`config.mk`:
```
export PLATFORM = asap7
export DESIGN_NAME = hex_page_scheduler
export DESIGN_NICKNAME = d
export VERILOG_FILES = /design/src/rtl/hex_page_scheduler.sv
export SDC_FILE = /design/constraint.sdc
export NUM_CORES = 1
export LEC_CHECK = 0
export BUFFER_PORTS_ARGS = -buffer_cell BUFx4_ASAP7_75t_R
export CAP_MARGIN = 20
export CORE_MARGIN = 1
export CORE_UTILIZATION = 35
export CORNER = BC
export CTS_CLUSTER_DIAMETER = 15
export DETAILED_ROUTE_END_ITERATION = 6
export PLACE_DENSITY = 0.53
export SLEW_MARGIN = 20
export SYNTH_ARGS = -nofsm -noshare
export SYNTH_HDL_FRONTEND = slang
export SYNTH_SLANG_ARGS = --single-unit
```
`constraint.sdc`:
```
# times in ps, capacitances in fF
create_clock -name clock -period 235 [get_ports clock]
set_input_delay 11.75 -clock clock [delete_from_list [all_inputs] [get_ports clock]]
set_output_delay 11.75 -clock clock [all_outputs]
set_load 1 [all_outputs]
```
`src/rtl/hex_page_scheduler.sv`:
```
// hex_page_scheduler
// Sequences the HEX display between up to four page sources. Pages rotate
// automatically after DWELL cycles or step manually on a debounced, active-low
// KEY press. Pages without a source are skipped. The display is blanked when no
// page is valid.
module hex_page_scheduler #(
  parameter int DWELL = 50_000_000,
  parameter int DEB   = 500_000
) (
  input  logic       clock,
  input  logic       resetn,
  input  logic       auto_en,
  input  logic       step_key,
  input  logic [3:0] page_valid,
  output logic [1:0] sel,
  output logic       sel_valid,
  output logic       page_tick
);

  localparam int TW = (DWELL > 2) ? $clog2(DWELL) : 1;
  localparam int CW = (DEB > 2) ? $clog2(DEB) : 1;
  localparam logic [TW-1:0] TIMER_LAST = TW'(DWELL - 1);
  localparam logic [CW-1:0] DEB_LAST   = CW'(DEB - 1);

  typedef enum logic {
    IDLE,
    SHOW
  } state_t;

  // Returns the first valid page after p in cyclic order p+1, p+2, p+3.
  // Returns p itself when no other page is valid.
  function automatic logic [1:0] next_page(input logic [1:0] p,
                                           input logic [3:0] v);
    logic [1:0] r;
    logic [1:0] c;
    r = p;
    for (int k = 3; k >= 1; k--) begin
      c = p + 2'(k);
      if (v[c]) r = c;
    end
    return r;
  endfunction

  logic          key_sync_p0;
  logic          key_sync_p1;
  logic          key_db;
  logic          key_db_d;
  logic [CW-1:0] deb_cnt;
  logic          press;

  state_t        state;
  state_t        state_n;
  logic [TW-1:0] timer;
  logic [TW-1:0] timer_n;
  logic [1:0]    sel_n;
  logic          sel_valid_n;
  logic          page_tick_n;
  logic          advance;
  logic [1:0]    cand;

  // Two-flop synchroniser for the asynchronous pushbutton. It idles released (high).
  always_ff @(posedge clock or negedge resetn) begin
    if (!resetn) begin
      key_sync_p0 <= 1'b1;
      key_sync_p1 <= 1'b1;
    end else begin
      key_sync_p0 <= step_key;
      key_sync_p1 <= key_sync_p0;
    end
  end

  // Debounce: accept a new level only after DEB consecutive differing samples.
  // Any sample that matches the current level restarts the count.
  always_ff @(posedge clock or negedge resetn) begin
    if (!resetn) begin
      key_db   <= 1'b1;
      key_db_d <= 1'b1;
      deb_cnt  <= '0;
    end else begin
      key_db_d <= key_db;
      if (key_sync_p1 != key_db) begin
        if (deb_cnt == DEB_LAST) begin
          key_db  <= key_sync_p1;
          deb_cnt <= '0;
        end else begin
          deb_cnt <= deb_cnt + CW'(1);
        end
      end else begin
        deb_cnt <= '0;
      end
    end
  end

  // A press is the debounced falling edge. The release edge is ignored.
  assign press = key_db_d & ~key_db;

  // Page sequencer state and registered outputs.
  always_ff @(posedge clock or negedge resetn) begin
    if (!resetn) begin
      state     <= IDLE;
      sel       <= 2'd0;
      sel_valid <= 1'b0;
      page_tick <= 1'b0;
      timer     <= '0;
    end else begin
      state     <= state_n;
      sel       <= sel_n;
      sel_valid <= sel_valid_n;
      page_tick <= page_tick_n;
      timer     <= timer_n;
    end
  end

  // Next-state logic. A press, dwell expiry and an invalid current page all
  // merge into one advance, so coincident causes step the page only once.
  always_comb begin
    state_n     = state;
    sel_n       = sel;
    sel_valid_n = sel_valid;
    page_tick_n = 1'b0;
    timer_n     = timer;
    advance     = 1'b0;
    cand        = next_page(sel, page_valid);
    case (state)
      IDLE: begin
        timer_n     = '0;
        sel_valid_n = 1'b0;
        if (page_valid != 4'b0000) begin
          state_n     = SHOW;
          sel_n       = next_page(2'd3, page_valid);
          sel_valid_n = 1'b1;
          page_tick_n = 1'b1;
        end
      end
      SHOW: begin
        if (page_valid == 4'b0000) begin
          state_n     = IDLE;
          sel_valid_n = 1'b0;
          timer_n     = '0;
        end else begin
          advance = press | (auto_en & (timer == TIMER_LAST)) | ~page_valid[sel];
          if (advance) begin
            sel_n       = cand;
            timer_n     = '0;
            page_tick_n = (cand != sel);
          end else if (auto_en) begin
            timer_n = timer + TW'(1);
          end
        end
      end
      default: begin
        state_n = IDLE;
      end
    endcase
  end

endmodule

```
==> results of run 1 <==
==> Yosys cell counts, drive strengths merged <==
library cell   n  area (µm²)
NOR2           4       0.350
AO21           3       0.262
TIEHI          1      0.0437
OR5            8       0.948
INV           20       0.875
OA211          3       0.350
BUF            8       0.656
OR3           26        2.45
OA21           3       0.306
DFFASRHQN     54        20.5
AO22           2       0.262
NAND2         26        2.27
OR2           13        1.17
AND3          29        2.55
OR4           18        1.85
AND2          19        1.72
OAI21          9        1.05
AOI22          2       0.292
XNOR2          2       0.335
AOI21          2       0.233
AOI211         1       0.175
AND4           3       0.306
XOR2          16        2.57
AND5           2       0.233
==> state kept, by name (all words and copies together) (netlist names) <==
register and flops:
sel_valid 1, page_tick 1, timer 26, key_db 1
key_db_d 1, key_sync_p1 1, sel 2, state 1
deb_cnt 19, key_sync_p0 1
==> placed cells by master (no fill, tap or decap) <==
cell	synthesis	final
DFFASRHQNx1	54	54
TIEHIx1	1	54
BUFx3	0	32
AND3x1	28	28
NAND2x1	26	26
OR3x1	22	22
INVx1	20	20
AND2x2	18	18
OR4x1	17	17
XOR2x2	16	16
BUFx4	0	16
OR2x2	12	12
OAI21x1	9	9
BUFx2	7	8
OR5x1	7	7
NOR2x1	4	4
OR3x4	4	4
AND4x1	3	3
OA211x2	3	3
AO21x1	3	3
OA21x2	3	3
AND5x1	2	2
AO22x1	2	2
AOI22x1	2	2
AOI21x1	2	2
OR2x4	1	1
XNOR2x2	1	1
AOI211x1	1	1
OR5x2	1	1
AND3x2	1	1
AND2x4	1	1
XNOR2x1	1	1
OR4x2	1	1
BUFx12	0	1
INVx3	0	1
INVx5	0	1
==> power by group <==
group	internal (µW)	switching (µW)
Sequential	236	18.5
Combinational	120	139
Clock	86.2	116
==> cell type report <==
class,count,share of cell area
Sequential cell,54,0.400
Multi-Input combinational cell,191,0.385
Timing Repair Buffer,51,0.0881
Tie cell,54,0.0462
Tap cell,80,0.0456
Inverter,20,0.0171
Clock buffer,6,0.0145
Clock inverter,2,0.00342
==> through the flow <==
stage	TNS (ps)	utilization
final	-9.73	0.436
after floorplan	-80.7	-
after global placement	-6.32	0.421
after CTS	-9.27	0.434
after global routing	-41.3	0.436
after detailed placement	-12.9	0.421
==> per-layer routing <==
metal / wire length, µm / vias to the layer above / GRT usage / part of all wire
M2: 315 / 1613 / 0.128 / 0.44
M5: 11 / 0 / 0.00944 / 0.015
M1: - / 1102 / - / -
M6: 0 / 0 / 0 / 0
M3: 367 / 66 / 0.112 / 0.51
M7: 0 / - / 0 / 0
M4: 29 / 13 / 0.0152 / 0.040
==> cells by family after synthesis <==
logic type | Yosys count
XOR/XNOR | 18
buffers and inverters | 28
AND/OR/NAND/NOR | 148
other | 1
flip-flops | 54
AO/OA/AOI/OAI | 25
==> how the worst min path moves through the flow <==
stage	to	slack, ps	startpoint
after CTS	state	1	page_valid[3]
after global placement	key_sync_p0	18	step_key
after floorplan	key_db	-14	resetn
after detailed placement	key_sync_p0	18	step_key
final	state	2	page_valid[3]
after global routing	state	1	page_valid[3]
==> repair_timing <==
item / 4_1_cts / 5_1_grt
setup endpoints to repair: 8 / 11
hold buffers: 8 / 0
pin swaps: 3 / 10
setup buffers: 1 / 3
hold endpoints to repair: 52 / 0
==> results.sh, run 1 <==
export IMPL_fin_crit_sh=1.02
export IMPL_place_hpwl_um=500
export IMPL_postLayoutCellArea_um2=51.1
export IMPL_worst_path_largest_cell_delay_ps=46
export IMPL_track_usage=0.0543
export IMPL_grt_pass1_vias=2643
export IMPL_synth_fa_ha_area_frac=0
export IMPL_r2r_start="timer[3]"
export IMPL_die_x_um=12.9
export IMPL_diodes=0
export IMPL_first_iter_violations=91
export IMPL_grt_pass1_wl_um=1200
export IMPL_cp_arrival_ps=273
export IMPL_synth_seq_cells=54
export IMPL_r2r_setup_slack_ps=-5
export IMPL_final_cells=458
export IMPL_p_per_area_nw_per_um2=14000
export IMPL_drv_cap=0
export IMPL_numCtsBuffers=5
export IMPL_root_buffer="BUFx4"
export IMPL_io_pins=12
export IMPL_regArea_um2=20.5
export IMPL_die_h_um=12.9
export IMPL_cp_top_family="simple AND/OR/NAND/NOR gates"
export IMPL_cp_num_buf_inv=0
export IMPL_synth_compound_area_frac=0.0702
export IMPL_setup_ws_ps=-5.02
export IMPL_cts_resized=0
export IMPL_r2r_end="timer[23]"
export IMPL_cp_depth=6
export IMPL_fin_crit_ps=240
export IMPL_whs_path_depth=2
export IMPL_relSlewSlack=0.640
export IMPL_critPathCaptureType="flip-flop"
export IMPL_fmax_mhz=4170
export IMPL_vias=2794
export IMPL_clk_pin_slew_ps=23
export IMPL_synth_comb_area_leader="simple AND/OR/NAND/NOR gates"
export IMPL_whs_ps=2.32
export IMPL_multiInputGateArea_um2=19.7
export IMPL_syn_inst=274
export IMPL_hold_violations=0
export IMPL_irDropWorstVdd_mv=5.98
export IMPL_status="complete, but fails checks"
export IMPL_grt_overflow_total=0
export IMPL_crit_chain="OR4x1 -> OR5x1 -> OR5x2 -> OR5x1 -> XOR2x2 -> AND2x4"
export IMPL_port_buffers=11
export IMPL_core_um2=117
export IMPL_pre_cts_slack_ps=-6.96
export IMPL_yosys_area_share_xor_xnor=0.0695
export IMPL_synthSimpleGateAreaFrac=0.332
export IMPL_reg2reg_depth=6
export IMPL_layout_drive_gt1_share=0.320
export IMPL_p_total_uw=717
export IMPL_yosysWarnings=1
export IMPL_rows=40
export IMPL_ys_seq_area_frac=0.491
export IMPL_final_nets=385
export IMPL_gp_congestion=0.529
export IMPL_place_area_um2=49.3
export IMPL_grt_max_degree=34
export IMPL_cpMaxStageDelayCell="DFFASRHQNx1"
export IMPL_insertion_delay_ps=45
export IMPL_hold_class="in2reg"
export IMPL_crit_top_cell="OR5x1"
export IMPL_dp_cells=438
export IMPL_drtAntennaViolNets=0
export IMPL_synth_cell_type_count=32
export IMPL_p_leak_uw=0.0265
export IMPL_worstSetupEndpoint="timer[23]"
export IMPL_drv_slew=0
export IMPL_cts_tree="done"
export IMPL_violations="setup timing"
export IMPL_required_ps=268
export IMPL_cts_sinks=54
export IMPL_start_util=0.356
export IMPL_setup_viol=2
export IMPL_cp_start_kind="flip-flop"
export IMPL_firstDrtPassIters=2
export IMPL_fin_skew_ps=4.00
export IMPL_crit_start="timer[3]"
export IMPL_tightest_slew_ps=115
export IMPL_areaGrowthSynthToFinish_pct=22.6
export IMPL_cts_htree_levels=2
export IMPL_path_class="reg2reg"
export IMPL_rsz0062_at_grt="true"
export IMPL_cp_max_fo=5
export IMPL_synth_avg_cell_area_um2=0.152
export IMPL_routed_wl_um=723
export IMPL_clk_path_buf_depth=2
export IMPL_die_area_um2=167
export IMPL_wl_per_cell_um=1.58
export IMPL_nFillCells=613
export IMPL_vias_per_cell=6.10
export IMPL_drc_errors=0
export IMPL_syn_area_um2=41.7
No activity file was read; power rests on OpenSTA's default activity.
==> run 2, diff against run 1 <==
PLACE_DENSITY = default   (was 0.53)
PLACE_DENSITY_LB_ADDON = 0.08   (was default)
==> run 2 against run 1 <==
- the flow still finishes with violations (setup timing)
- register-to-register slack better by 3 ps
- cell count rose by 0.66%
- first-iteration DRC count down 38%
==> results.sh, run 2 (synthesis results as in run 1) <==
export IMPL_cts_sinks=54
export IMPL_setup_ws_ps=-1.53
export IMPL_irDropWorstVdd_mv=5.08
export IMPL_cp_max_fo=4
export IMPL_wl_per_cell_um=1.57
export IMPL_grt_pass1_vias=2641
export IMPL_regMostFlops="timer"
export IMPL_clk_pin_slew_ps=22
export IMPL_final_cell_mix="DFFASRHQNx1, TIEHIx1, BUFx3"
export IMPL_p_seq_frac=0.347
export IMPL_path_class="reg2reg"
export IMPL_crit_start="timer[0]"
export IMPL_drv_cap=0
export IMPL_largest_registers="timer x26, deb_cnt x19, sel x2"
export IMPL_die_area_um2=167
export IMPL_layout_drive_gt1_share=0.328
export IMPL_min_from="page_valid[3]"
export IMPL_track_usage=0.0559
export IMPL_grt_overflow_total=0
export IMPL_place_hpwl_um=512
export IMPL_largest_reg_flops=26
export IMPL_die_h_um=12.9
export IMPL_vias_per_cell=5.97
export IMPL_final_nets=388
export IMPL_hold_violations=0
export IMPL_setup_viol=1
export IMPL_cpMaxStageDelayCell="DFFASRHQNx1"
export IMPL_drc_errors=0
export IMPL_required_ps=267
export IMPL_p_sw_frac=0.373
export IMPL_die_x_um=12.9
export IMPL_port_buffers=11
export IMPL_pre_cts_slack_ps=-2.55
export IMPL_cp_arrival_ps=269
export IMPL_pwr_share_clk=0.283
export IMPL_drtAntennaViolNets=0
export IMPL_diodes=0
export IMPL_top_layer="M5"
export IMPL_drt_m2_wl_um=321
export IMPL_cts_tree="done"
export IMPL_core_um2=117
export IMPL_final_cells=461
export IMPL_insertion_delay_ps=45
export IMPL_fin_crit_sh=1.01
export IMPL_firstDrtPassIters=3
export IMPL_grt_max_degree=32
export IMPL_gp_congestion=0.526
export IMPL_rsz0062_at_grt="true"
export IMPL_rows=40
export IMPL_worst_path_largest_cell_delay_ps=46
export IMPL_cts_htree_levels=2
export IMPL_p_total_uw=731
export IMPL_routed_wl_um=722
export IMPL_combPwrFrac=0.370
export IMPL_first_iter_violations=56
export IMPL_io_pins=12
export IMPL_crit_chain="OR4x1 -> OR5x1 -> BUFx3 -> OR4x2 -> OR3x1 -> XOR2x2 -> AND2x2"
export IMPL_routed_wl_m3_um=358
export IMPL_areaGrowthSynthToFinish_pct=23.3
export IMPL_tightest_slew_ps=103
export IMPL_vias=2752
export IMPL_drv_slew=0
export IMPL_start_util=0.356
export IMPL_grt_pass1_wl_um=1220
export IMPL_hold_class="in2reg"
export IMPL_numCtsBuffers=5
export IMPL_relSlewSlack=0.678
export IMPL_p_sw_uw=273
export IMPL_critPathCaptureType="flip-flop"
export IMPL_violations="setup timing"
export IMPL_fin_skew_ps=3.51
export IMPL_dp_cells=440
export IMPL_p_leak_uw=0.0271
export IMPL_root_buffer="BUFx4"
export IMPL_r2r_start="timer[0]"
export IMPL_internal_power_uw=458
export IMPL_fin_crit_ps=237
export IMPL_cp_start_kind="flip-flop"
export IMPL_nFillCells=625
export IMPL_status="complete, but fails checks"
export IMPL_fmax_mhz=4230
export IMPL_wl_m4_um=30
export IMPL_clk_path_buf_depth=2
export IMPL_p_per_area_nw_per_um2=14200
-- run 2: changes by cell type in the layout (fill, tap and decap cells not counted), sizes merged --
cell and delta:
BUF +4, INV -1
-- run 2: per-stage QoR --
stage               utilization  hold WS [ps]  instance area (µm²)  setup TNS [ps]
finish                    0.439          1.10                 51.5           -1.53
global route              0.439         0.934                 51.5           -20.8
CTS                       0.436          1.39                 51.1           -5.94
detailed placement        0.422          18.0                 49.5           -4.84
global placement          0.422          18.1                 49.5               0
floorplan                     -         -14.0                 44.0           -80.7
-- run 2: power groups by stage --
stage	clock network [µW]	logic, µW	registers [µW]
floorplan	0	194	260
global placement	0	265	261
detailed placement	0	264	261
CTS	214	267	254
global route	222	288	255
finish	207	270	253
-- run 2: repair_timing --
item                                    4_1_cts  5_1_grt
cloned                                        0        0
setup buffers                                 1        4
hold buffers                                  8        0
resized for setup                             0        1
endpoints found under the setup margin        5       13
pin swaps                                     8        3
endpoints found under the hold margin        54        0
-- run 2: layout make-up --
cell class | count | area (µm²) | share of cell area
Clock buffer | 7 | 0.860 | 0.0167
Inverter | 20 | 0.875 | 0.0170
Multi-Input combinational cell | 191 | 19.7 | 0.383
Clock inverter | 1 | 0.102 | 0.00198
Sequential cell | 54 | 20.5 | 0.398
Tap cell | 80 | 2.33 | 0.0453
Timing Repair Buffer | 54 | 4.77 | 0.0926
Tie cell | 54 | 2.36 | 0.0459
-- run 2: worst paths after layout --
kind / slack, ps / endpoint / cells after the start
setup / recovery: -2 / timer[14] / 7
hold / removal: 1 / state / 2
setup reg to reg: -2 / timer[14] / 7
hold reg to reg: 31 / key_sync_p1 / 1
max in group asynchronous: 160 / timer[15] / 5
min in group asynchronous: 8 / timer[24] / 4
-- run 2: layer usage --
| layer | up-vias | global-route usage |
|---|---|---|
| M1 | 1108 | - |
| M2 | 1567 | 0.129 |
| M3 | 64 | 0.114 |
| M4 | 13 | 0.0159 |
| M5 | 0 | 0.0142 |
| M6 | 0 | 0 |
| M7 | - | 0 |
-- run 2: worst max-delay path, delay by kind of cell (launching register included) --
| kind | cells | cell delay [ps] |
|---|---|---|
| flip-flops | 1 | 46 |
| AND/OR/NAND/NOR | 5 | 134 |
| buffers and inverters | 1 | 18 |
| XOR/XNOR | 1 | 24 |
==> run 3, diff against run 2 <==
TNS_END_PERCENT = 1   (was default)
==> run 3 against run 2 <==
- the run still ends with setup timing unresolved
- via count grew 3.3%
- first-iteration DRC count grew 64%
- wire length shrank 0.14%
- utilization shrank 0.21 points
- sequential cell count is the same
==> results.sh, run 3 (synthesis results as in run 1) <==
export IMPL_status="complete, but fails checks"
export IMPL_violations="setup timing"
export IMPL_p_leak_uw=0.0269
export IMPL_setup_viol=8
export IMPL_vias=2844
export IMPL_vias_per_cell=6.20
export IMPL_cts_tree="done"
export IMPL_pwr_share_clk=0.267
export IMPL_io_pins=12
export IMPL_grt_pass1_vias=2649
export IMPL_routed_wl_m3_um=362
export IMPL_hold_class="in2reg"
export IMPL_largest_registers="timer x26, deb_cnt x19, sel x2"
export IMPL_tightest_slew_ps=134
export IMPL_p_total_uw=707
export IMPL_rsz0062_at_grt="true"
export IMPL_combPwrFrac=0.375
export IMPL_diodes=0
export IMPL_fin_crit_ps=247
export IMPL_final_cell_mix="DFFASRHQNx1, TIEHIx1, BUFx3"
export IMPL_crit_top_cell="OR5x1"
export IMPL_multiInputGateArea_um2=19.7
export IMPL_cp_max_fo=6
export IMPL_numCtsBuffers=5
export IMPL_routed_wl_um=721
export IMPL_relSlewSlack=0.582
export IMPL_top_layer="M5"
export IMPL_gp_congestion=0.513
export IMPL_place_hpwl_um=498
export IMPL_irDropWorstVdd_mv=5.76
export IMPL_die_area_um2=167
export IMPL_cpMaxStageDelayCell="DFFASRHQNx1"
export IMPL_critPathCaptureType="flip-flop"
export IMPL_whs_ps=1.46
export IMPL_wl_per_cell_um=1.57
export IMPL_fin_util=0.437
export IMPL_cp_start_kind="flip-flop"
export IMPL_grt_pass1_wl_um=1210
export IMPL_wl_m4_um=38
export IMPL_drv_slew=0
export IMPL_regMostFlops="timer"
export IMPL_die_h_um=12.9
export IMPL_worst_path_largest_cell_delay_ps=46
export IMPL_port_buffers=11
export IMPL_start_util=0.356
export IMPL_drc_errors=0
export IMPL_rows=40
export IMPL_fin_skew_ps=3.62
export IMPL_areaGrowthSynthToFinish_pct=22.7
export IMPL_drtAntennaViolNets=0
export IMPL_cts_htree_levels=2
export IMPL_regArea_um2=20.5
export IMPL_grt_max_degree=41
export IMPL_insertion_delay_ps=45
export IMPL_crit_chain="OR4x1 -> OR5x1 -> OR5x2 -> OR5x1 -> XOR2x2 -> AND2x4"
export IMPL_setup_ws_ps=-12.0
export IMPL_cts_sinks=54
export IMPL_first_iter_violations=92
export IMPL_hold_violations=0
export IMPL_largest_reg_flops=26
export IMPL_drt_m2_wl_um=306
export IMPL_drv_cap=0
export IMPL_required_ps=267
export IMPL_cp_arrival_ps=279
export IMPL_place_area_um2=49.6
export IMPL_postLayoutCellArea_um2=51.2
export IMPL_fmax_mhz=4050
export IMPL_clk_pin_slew_ps=22
export IMPL_p_sw_frac=0.384
export IMPL_p_sw_uw=271
export IMPL_die_x_um=12.9
export IMPL_grt_overflow_total=0
export IMPL_path_class="reg2reg"
export IMPL_nFillCells=633
export IMPL_fin_crit_sh=1.05
export IMPL_p_seq_frac=0.358
export IMPL_final_nets=386
export IMPL_internal_power_uw=436
export IMPL_layout_drive_gt1_share=0.325
export IMPL_root_buffer="BUFx4"
export IMPL_track_usage=0.0553
export IMPL_clk_path_buf_depth=2
export IMPL_core_um2=117
export IMPL_p_per_area_nw_per_um2=13800
export IMPL_firstDrtPassIters=3
[run 3: cell count changes in the layout (fill, tap and decap cells not counted), sizes merged]
cell  before  now
BUF       61   58
INV       21   22
[run 3: layout make-up]
type	count	share of cell area
Clock buffer	6	0.0134
Clock inverter	2	0.00285
Inverter	20	0.0171
Multi-Input combinational cell	191	0.385
Sequential cell	54	0.400
Tap cell	80	0.0455
Tie cell	54	0.0461
Timing Repair Buffer	52	0.0908
[run 3: power by group through the flow]
stage / Clock, µW / Sequential, µW / Combinational (µW)
floorplan: 0 / 260 / 194
detailed placement: 0 / 260 / 263
finish: 189 / 253 / 265
global route: 204 / 254 / 281
global placement: 0 / 261 / 264
CTS: 194 / 253 / 268
[run 3: layer usage]
layer / track usage / up-vias
M5: 0.0134 / 0
M6: 0 / 0
M3: 0.111 / 86
M2: 0.131 / 1640
M7: 0 / -
M4: 0.0156 / 14
M1: - / 1104
[run 3: per-stage QoR]
| stage | instances | TNS [ps] | setup slack (ps) |
|---|---|---|---|
| 2_1_floorplan | 327 | -123 | -23.2 |
| 3_3_place_gp | 441 | -70.0 | -13.4 |
| 3_5_place_dp | 441 | -91.3 | -16.4 |
| 4_1_cts | 459 | -44.2 | -9.62 |
| 5_1_grt | 459 | -107 | -16.6 |
| 6_report | 459 | -64.1 | -12.0 |
[run 3: worst max-delay path: cells and delay by family, from the launching register on]
family / cells / cell delay [ps]
DFF: 1 / 46
xor gates and xnor gates: 1 / 26
and+or+nand+nor: 5 / 161
[run 3: path summary, 6_finish.rpt]
path,from,end,slack [ps],cells past startpoint
worst max-delay path,timer[0],timer[23],-12,6
worst min-delay path,page_valid[3],state,1,2
worst max register to register,timer[0],timer[23],-12,6
worst min register to register,key_sync_p0,key_sync_p1,33,1
max in group asynchronous,resetn,deb_cnt[17],154,5
min in group asynchronous,resetn,key_sync_p0,5,4
[run 3: repair_timing]
action / in CTS / in global routing
pin swaps: 6 / 8
endpoints found under the setup margin: 11 / 11
hold endpoints to repair: 52 / 0
gates resized for setup: 0 / 1
hold buffers: 8 / 0
setup buffers: 2 / 0
